`config.mk`:
```
export PLATFORM = ihp-sg13g2
export DESIGN_NAME = lc3_imm_encoder_flat
export DESIGN_NICKNAME = d
export VERILOG_FILES = /design/src/rtl/lc3_imm_encoder_if.sv /design/src/rtl/lc3_imm_encoder.sv /design/src/flat_wrapper.sv
export SDC_FILE = /design/constraint.sdc
export NUM_CORES = 1
export LEC_CHECK = 0
export BUFFER_PORTS_ARGS = -buffer_cell sg13g2_buf_2
export CAP_MARGIN = 20
export CORE_MARGIN = 20
export CORE_UTILIZATION = 40
export DETAILED_ROUTE_END_ITERATION = 7
export PLACE_DENSITY = 0.58
export SLEW_MARGIN = 20
export SYNTH_ARGS = -nofsm -noshare
export SYNTH_HDL_FRONTEND = slang
export SYNTH_SLANG_ARGS = --single-unit
export TNS_END_PERCENT = 10
```
`constraint.sdc`:
```
create_clock -name clk -period 3.6 [get_ports clk]
set_clock_uncertainty 0.05 [all_clocks]
set_input_delay 0.54 -clock clk [delete_from_list [all_inputs] [get_ports clk]]
set_output_delay 0.54 -clock clk [all_outputs]
set_load 0.01 [all_outputs]
```
`src/rtl/lc3_imm_encoder_if.sv`:
```
// Input and output streaming channels of the LC-3 immediate encoder, grouped as one bus.
// The master drives words in and accepts results; the slave is the encoder itself.
interface lc3_imm_encoder_if;
  logic        in_valid;
  logic        in_ready;
  logic [15:0] in_value;
  logic [3:0]  in_width;
  logic [15:0] in_instr;
  logic        out_valid;
  logic        out_ready;
  logic [15:0] out_instr;
  logic [10:0] out_field;
  logic        out_ovf;

  modport master (
    output in_valid, in_value, in_width, in_instr, out_ready,
    input  in_ready, out_valid, out_instr, out_field, out_ovf
  );

  modport slave (
    input  in_valid, in_value, in_width, in_instr, out_ready,
    output in_ready, out_valid, out_instr, out_field, out_ovf
  );
endinterface

```
`src/rtl/lc3_imm_encoder.sv`:
```
// Narrows a 16-bit signed value into an LC-3 imm/offset field and packs it into an instruction, 1-cycle latency.
// Output FIFO of DEPTH entries; in_ready is registered from occupancy only. LC3_IMM_SAT_EN clamps overflowing fields.
module lc3_imm_encoder #(
  parameter int DEPTH = 2,
  parameter int ERR_W = 8
) (
  input  logic             clk,
  input  logic             rst,
  lc3_imm_encoder_if.slave bus,
  output logic [ERR_W-1:0] err_count
);

  localparam int PTR_W = (DEPTH > 1) ? $clog2(DEPTH) : 1;
  localparam logic [PTR_W:0] DEPTH_C = DEPTH[PTR_W:0];
  localparam logic [PTR_W:0] ONE_C   = 1;

  typedef struct packed {
    logic [15:0] instr;
    logic [10:0] field;
    logic        ovf;
  } entry_t;

  entry_t             enc;
  logic               legal;
  logic               fit;
  logic [10:0]        mask;
  logic [10:0]        field_max;
  logic [10:0]        field_min;
  logic signed [15:0] upper;

  // Value fits W bits when bits [15:W-1] are a pure sign extension, i.e. the
  // arithmetic shift by W-1 leaves all zeros or all ones.
  always_comb begin
    legal     = (bus.in_width == 4'd5) || (bus.in_width == 4'd6) ||
                (bus.in_width == 4'd9) || (bus.in_width == 4'd11);
    mask      = legal ? (11'h7FF >> (4'd11 - bus.in_width)) : 11'h000;
    field_max = mask >> 1;
    field_min = mask & ~field_max;
    upper     = $signed(bus.in_value) >>> (bus.in_width - 4'd1);
    fit       = (upper == 16'sd0) || (&upper);

    enc.instr = bus.in_instr;
    enc.field = 11'h000;
    enc.ovf   = 1'b1;
    if (legal) begin
      enc.ovf   = ~fit;
      enc.field = bus.in_value[10:0] & mask;
`ifdef LC3_IMM_SAT_EN
      if (!fit) enc.field = bus.in_value[15] ? field_min : field_max;
`endif
      enc.instr = (bus.in_instr & ~{5'b00000, mask}) | {5'b00000, enc.field};
    end
  end

  entry_t             mem [DEPTH];
  logic [PTR_W-1:0]   wr_ptr;
  logic [PTR_W-1:0]   rd_ptr;
  logic [PTR_W:0]     count;
  logic [PTR_W:0]     count_nxt;
  logic               in_ready_q;
  logic               push;
  logic               pop;
  entry_t             head;

  assign push = bus.in_valid & in_ready_q;
  assign pop  = bus.out_valid & bus.out_ready;

  always_comb begin
    count_nxt = count;
    if (push && !pop)      count_nxt = count + ONE_C;
    else if (pop && !push) count_nxt = count - ONE_C;
  end

  always_ff @(posedge clk or posedge rst) begin
    if (rst) begin
      wr_ptr     <= '0;
      rd_ptr     <= '0;
      count      <= '0;
      in_ready_q <= 1'b1;
      err_count  <= '0;
    end else begin
      if (push) wr_ptr <= wr_ptr + 1'b1;
      if (pop)  rd_ptr <= rd_ptr + 1'b1;
      count      <= count_nxt;
      in_ready_q <= (count_nxt < DEPTH_C);
      if (push && enc.ovf && (err_count != {ERR_W{1'b1}}))
        err_count <= err_count + 1'b1;
    end
  end

  // Storage needs no reset: nothing is visible until count says an entry is valid.
  always_ff @(posedge clk) begin
    if (push) mem[wr_ptr] <= enc;
  end

  assign head          = mem[rd_ptr];
  assign bus.in_ready  = in_ready_q;
  assign bus.out_valid = (count != '0);
  assign bus.out_instr = bus.out_valid ? head.instr : 16'h0000;
  assign bus.out_field = bus.out_valid ? head.field : 11'h000;
  assign bus.out_ovf   = bus.out_valid ? head.ovf   : 1'b0;

endmodule

```
`src/flat_wrapper.sv`:
```
// flat-port wrapper written by rule: the top's interface ports become plain ports
module lc3_imm_encoder_flat 
#(
  parameter int DEPTH = 2,
  parameter int ERR_W = 8
)
  (clk, rst, err_count, bus_in_valid, bus_in_value, bus_in_width, bus_in_instr, bus_out_ready, bus_in_ready, bus_out_valid, bus_out_instr, bus_out_field, bus_out_ovf);
  lc3_imm_encoder_if bus_i ();
  input  logic clk;
  input  logic rst;
  output logic [ERR_W-1:0] err_count;
  input wire logic [$bits(bus_i.in_valid)-1:0] bus_in_valid;
  input wire logic [$bits(bus_i.in_value)-1:0] bus_in_value;
  input wire logic [$bits(bus_i.in_width)-1:0] bus_in_width;
  input wire logic [$bits(bus_i.in_instr)-1:0] bus_in_instr;
  input wire logic [$bits(bus_i.out_ready)-1:0] bus_out_ready;
  output wire logic [$bits(bus_i.in_ready)-1:0] bus_in_ready;
  output wire logic [$bits(bus_i.out_valid)-1:0] bus_out_valid;
  output wire logic [$bits(bus_i.out_instr)-1:0] bus_out_instr;
  output wire logic [$bits(bus_i.out_field)-1:0] bus_out_field;
  output wire logic [$bits(bus_i.out_ovf)-1:0] bus_out_ovf;
  assign bus_i.in_valid = bus_in_valid;
  assign bus_i.in_value = bus_in_value;
  assign bus_i.in_width = bus_in_width;
  assign bus_i.in_instr = bus_in_instr;
  assign bus_i.out_ready = bus_out_ready;
  assign bus_in_ready = bus_i.in_ready;
  assign bus_out_valid = bus_i.out_valid;
  assign bus_out_instr = bus_i.out_instr;
  assign bus_out_field = bus_i.out_field;
  assign bus_out_ovf = bus_i.out_ovf;
  lc3_imm_encoder #(.DEPTH(DEPTH), .ERR_W(ERR_W)) u_core (.clk(clk), .rst(rst), .bus(bus_i), .err_count(err_count));
endmodule
```
* Word level (Yosys, flattened, before mapping) *
Memory sizes are Yosys's and may differ from the RTL's.
Cells that the tools add are included.

storage, ports and cells
  flip-flop bits (word level) = 13
  memory bits (writable) = 56
  logic and storage cells = 50
  memories kept = 1

operators by class
  add/subtract/negate cells = 7
  $lt $le $gt $ge = 1
  equality and inequality tests = 5
  shift operators = 2
  mux-type cells = 9
  bitwise logic cells = 7
  reductions and logical operators = 13

memories
  memory      words  width  read ports  clocked after Yosys merged registers in  wr ports  RTL line               RTL
  u_core.mem  2      28     1           0                                        1         lc3_imm_encoder.sv:55  entry_t mem [DEPTH];

operator list
  operator                                             count
  two-way mux 28 bit                                   1
  two-way mux 11 bit                                   2
  bitwise AND 16 bit                                   1
  zero test 16 bit                                     1
  two-way mux 16 bit                                   1
  inverter 11 -> 16 bit                                1
  bitwise OR 16 x 11 -> 16 bit                         1
  AND reduction 16 bit                                 1
  >>> shifter 16 x 4 -> 16 bit                         1
  bitwise AND 11 bit                                   1
  right shift 11 x 4 -> 11 bit (first input constant)  1
  adder 8 x 1 -> 8 bit (second input constant)         1
  == test 4 x 3 -> 1 bit (second input constant)       2
  == test 4 bit (second input constant)                2
  inequality test 8 bit (second input constant)        1
  logical AND 1 bit                                    4
  logical OR 1 bit                                     4
  two-way mux 2 bit                                    2
  subtractor 4 x 1 -> 4 bit (second input constant)    1
  subtractor 4 bit (first input constant)              1
  two-way mux 1 bit                                    3
  adder 1 bit (second input constant)                  2
  adder 2 x 1 -> 2 bit (second input constant)         1
  bitwise AND 1 bit                                    2
  other kinds (5)                                      6

* Longest topological paths before layout *
  word-level depth = 11
  mapped depth = 12

* Worst setup path after synthesis *
OpenSTA, ideal clock, no wires.

  kind = input to register
  start point = input bus_in_width[1]
  end point = register u_core.err_count[6]
  arrival time = 1.783 ns
  data required time = 3.428 ns
  path slack = 1.645 ns
  stages on the path = 10
  buffers on the path = 2
  path through = buf_8 -> nor2_2 -> nand2_2 -> xnor2_1 -> mux4_1 -> nor4_1 -> a22oi_1 -> buf_4 -> nand3_1 -> mux2_1

between the ends
  cells in the longest elaborated chain, start to end = 8
  elaborated cells on any way between the ends = 16
  classes of those cells = add/sub: 1; eq/ne: 4; shift: 1; mux: 1; bitwise: 1; reduce/logical: 8

ends and longest elaborated chain
  element                                                   RTL line               RTL
  from (decl)                                               flat_wrapper.sv:14     input wire logic [$bits(bus_i.in_width)-1:0] bus_in_width;
  subtractor 4 x 1 -> 4 bit                                 lc3_imm_encoder.sv:39  upper = $signed(bus.in_value) >>> (bus.in_width - 4'd1);
  >>> shifter 16 x 4 -> 16 bit                              lc3_imm_encoder.sv:39
  zero test 16 bit or AND reduction 16 bit (tied branches)  lc3_imm_encoder.sv:40  fit = (upper == 16'sd0) || (&upper);
  logical OR 1 bit                                          lc3_imm_encoder.sv:40
  inverter 1 bit                                            lc3_imm_encoder.sv:46  enc.ovf = ~fit;
  two-way mux 28 bit *                                      lc3_imm_encoder.sv:45  if (legal) begin
  logical AND 1 bit * (2 in a row)                          lc3_imm_encoder.sv:86  if (push && enc.ovf && (err_count != {ERR_W{1'b1}}))
  to (signal assigned)                                      lc3_imm_encoder.sv:87  err_count <= err_count + 1'b1;
  to (decl)                                                 lc3_imm_encoder.sv:10  output logic [ERR_W-1:0] err_count

Mark *: on every way between the ends. The rest lies on a longest branch, timed or not.
A chain may end at the register's enable or synchronous reset.

* Worst setup path in the final report *
  start point = input bus_in_width[0]
  end point = register u_core.err_count[5]

The elaborated chain is that of the path after synthesis.

==> flow_summary.toml <==
[finish]
nNetsFinal = 622
num_antenna_cells = 0
finish.utilization_pct = 49.7
syn_to_final_growth_pct = 19.9
drive_above_1_share_pct = 16.6

[worst_setup_path]
critical_path.slowest_cell = "buf_1"
cp_common_cell = "buf_1"
crit_path_end_kind = "flop"
crit_path_max_fanout = 8
critPathMaxStageDelay_ps = 200
cp.required_ps = 3770
r2r-start = "u_core.bus.in_ready$_DFF_PP1_"
worstSetupStartpointType = "primary input"
path_cells = "buf_2 > buf_1 > buf_1 > buf_1 > inv_1 > o21ai_1 > o21ai_1 > nor4_1 > a21oi_1 > nor4_1 > a22oi_1 > buf_1 > nand3_1 > mux2_1"
crit_arrival_ps = 2630
timing.critical_path.from = "bus_in_width[0]"
crit_type = "primary input to flop"

[sta]
drv_fanout = 1
finalSetupTns_ps = 0
maxSlewHeadroom_pct = 79.6
slew_violations = 0
setup_viol = 0
hold_violations = 0
post-route-period-util_pct = 68.4
rsz0062_at_grt = "false"
fin_ws_ps = 1140
clock.fmax_ghz = 0.406
tightest_slew_ps = 512
post-route-min-period_ps = 2460

[power]
fin_total_pwr_uw = 3030
clockPowerShare_pct = 18.7
intPower_uw = 2240
p_sw_share_pct = 25.8
leakagePower_uw = 0.604
share_seq_of_total_power_pct = 51.5
p_comb_share_pct = 29.8
p_switching_uw = 782
power_density_mw_per_mm2 = 337
ir_drop_v = 0.00409

[hold_path]
hp-class = "flop to flop"
worstHoldStart = "u_core.mem[0][4]$_DFFE_PP_"

[global_routing]
grt_max_degree = 17
grt_pass1_vias = 3590
grt_usage_pct = 6.83
grt_pass1_wl_mm = 23.9
grt-ovfl-total = 0
grt_antenna_before_repair = 0

[placement]
gp_congestion = 0.520
numPortBuffers = 77
dp_slack_ps = 796
hpwl_mm = 12.4

[floorplan]
start_util_pct = 41.5
row_count = 35
core_region_area_mm2 = 0.0180
die_w_um = 177
nWellTaps = 0
ios = 78
die_y_um = 177
die-area_mm2 = 0.0312

[run_status]
status = "finished, violations left"
failed_checks = "fanout limit"

[logic_synthesis]
ys_seq_elements = 69
synthXorXnorAreaFrac_pct = 2.33
syn_area_per_cell_um2 = 17.6
yosys.area.top_type_share_pct = 45.2
yosysMostFrequentCell = "dfrbpq_1"
yosysWarningCount = 1
synth_compound_area_share_pct = 10.7
synthFlopType = "dfrbpq_1"
synth_cell_type_count = 33
netlist_area_mm2 = 0.00748
synth_top_area_cell = "dfrbpq_1"
synth_seq_area_share_pct = 45.2
synth_common_cells = "dfrbpq_1 (69), nand2_1 (64), o21ai_1 (44), mux2_1 (43), nand2b_1 (36)"
synthSimpleGateAreaFrac_pct = 16.6
synth_cells = 424
synth_comb_area_leader = "multiplexers"
muxShareOfSynthArea_pct = 19.1
ys_top_cells_by_area = "dfrbpq_1 (45%), mux2_1 (10%), mux4_1 (8.7%)"

[cts]
cts_setup_buffers = 0
ctsHtreeMaxLevel = 4
cts.clk_slew.worst_paths_ps = 30
insertion_delay_ps = 330
cts_root_buf = "buf_4"
cts-hold-fix-buffers = 0
clkSinkCount = 69
cts_resized = 0
clockBufferDepth = 2
numCtsBuffers = 17
cts_tree = "built"

[route]
wl_per_cell_um = 26.3
via_per_inst = 5.72
via_count = 3379
finalWirelength_mm = 15.5
ant_nets = 0
drt_iter0_drc = 157
drc = 0
first_pass_iters = 4

[flow_run]
drv_cap = 0
## sequential cells by signal, indices dropped and copies added (netlist names)
register and count:
u_core.mem 56, u_core.err_count 8, u_core.count 2, u_core.bus.in_ready 1
u_core.rd_ptr 1, u_core.wr_ptr 1
## layout make-up
| cell class | instances | area (um^2) |
|---|---|---|
| fillers | 1102 | 9070 |
| flip-flops and latches | 69 | 3380 |
| clock inverters | 11 | 59.9 |
| tie cells | 56 | 406 |
| inverters | 21 | 118 |
| clock buffers | 17 | 392 |
| repair buffers | 114 | 967 |
| multi-input cells | 303 | 3650 |
## through the flow
stage	hold slack [ps]	cells	cell area (um^2)
final	234	591	8970
after global routing	247	591	8970
after CTS	236	591	8970
after detailed placement	226	563	8520
after global placement	222	563	8520
after floorplan	213	479	7880
## worst max-delay path, delay by kind of cell
family | cells | cell delay [ps]
buffers and inverters | 6 | 970
AOI/OAI and AO/OA | 4 | 530
and+or+nand+nor | 3 | 430
muxes | 1 | 160
## routing by layer
metal / global-route usage, % / vias to the layer above / wire [um]
Metal3: 10.9 / 48 / 6940
Metal5: 0 / - / 0
Metal1: - / 1812 / -
Metal2: 17.1 / 1519 / 8300
Metal4: 0.0733 / 0 / 291
## kinds of logic after synthesis
logic type / after synthesis
DFF: 69
muxes: 60
buffers and inverters: 51
other: 1
AOI/OAI and AO/OA: 86
and+or+nand+nor: 145
xor gates and xnor gates: 12
## power by group through the flow
stage                     Sequential, uW  Clock [uW]  Combinational (uW)
final                               1560         565                 903
after global routing                1580         609                1000
after CTS                           1560         578                 923
after detailed placement            1570           0                 917
after global placement              1560           0                 902
after floorplan                     1540           0                 603
## worst paths after layout
kind                                                   end  slack, ps  depth (start not counted)
max                        u_core.err_count[5]$_DFFE_PP0P_       1140                         14
max in group asynchronous  u_core.err_count[6]$_DFFE_PP0P_       2720                          3
min in group asynchronous        u_core.wr_ptr$_DFFE_PP0P_        470                          2
min reg2reg                     u_core.mem[0][4]$_DFFE_PP_        230                          2
min                             u_core.mem[0][4]$_DFFE_PP_        230                          2
max reg2reg                     u_core.mem[1][5]$_DFFE_PP_       1930                          7
## cells in the final DEF (no fill, tap or decap), types with 2 or more instances in the layout
cell type	count
nor3_1	2
nor2b_1	2
nand2b_1	36
nor4_1	4
nand3_1	8
buf_1	37
mux4_1	17
tiehi	56
and2_1	6
inv_1	30
nand4_1	5
and3_1	3
and4_1	3
xor2_1	3
a22oi_1	5
nand2_1	64
buf_2	77
o21ai_1	44
mux2_1	43
a21oi_1	35
inv_2	2
a221oi_1	2
nor2_1	7
xnor2_1	9
dfrbpq_1	69
buf_8	16
Note: power is estimated with default switching activity, not from simulation.
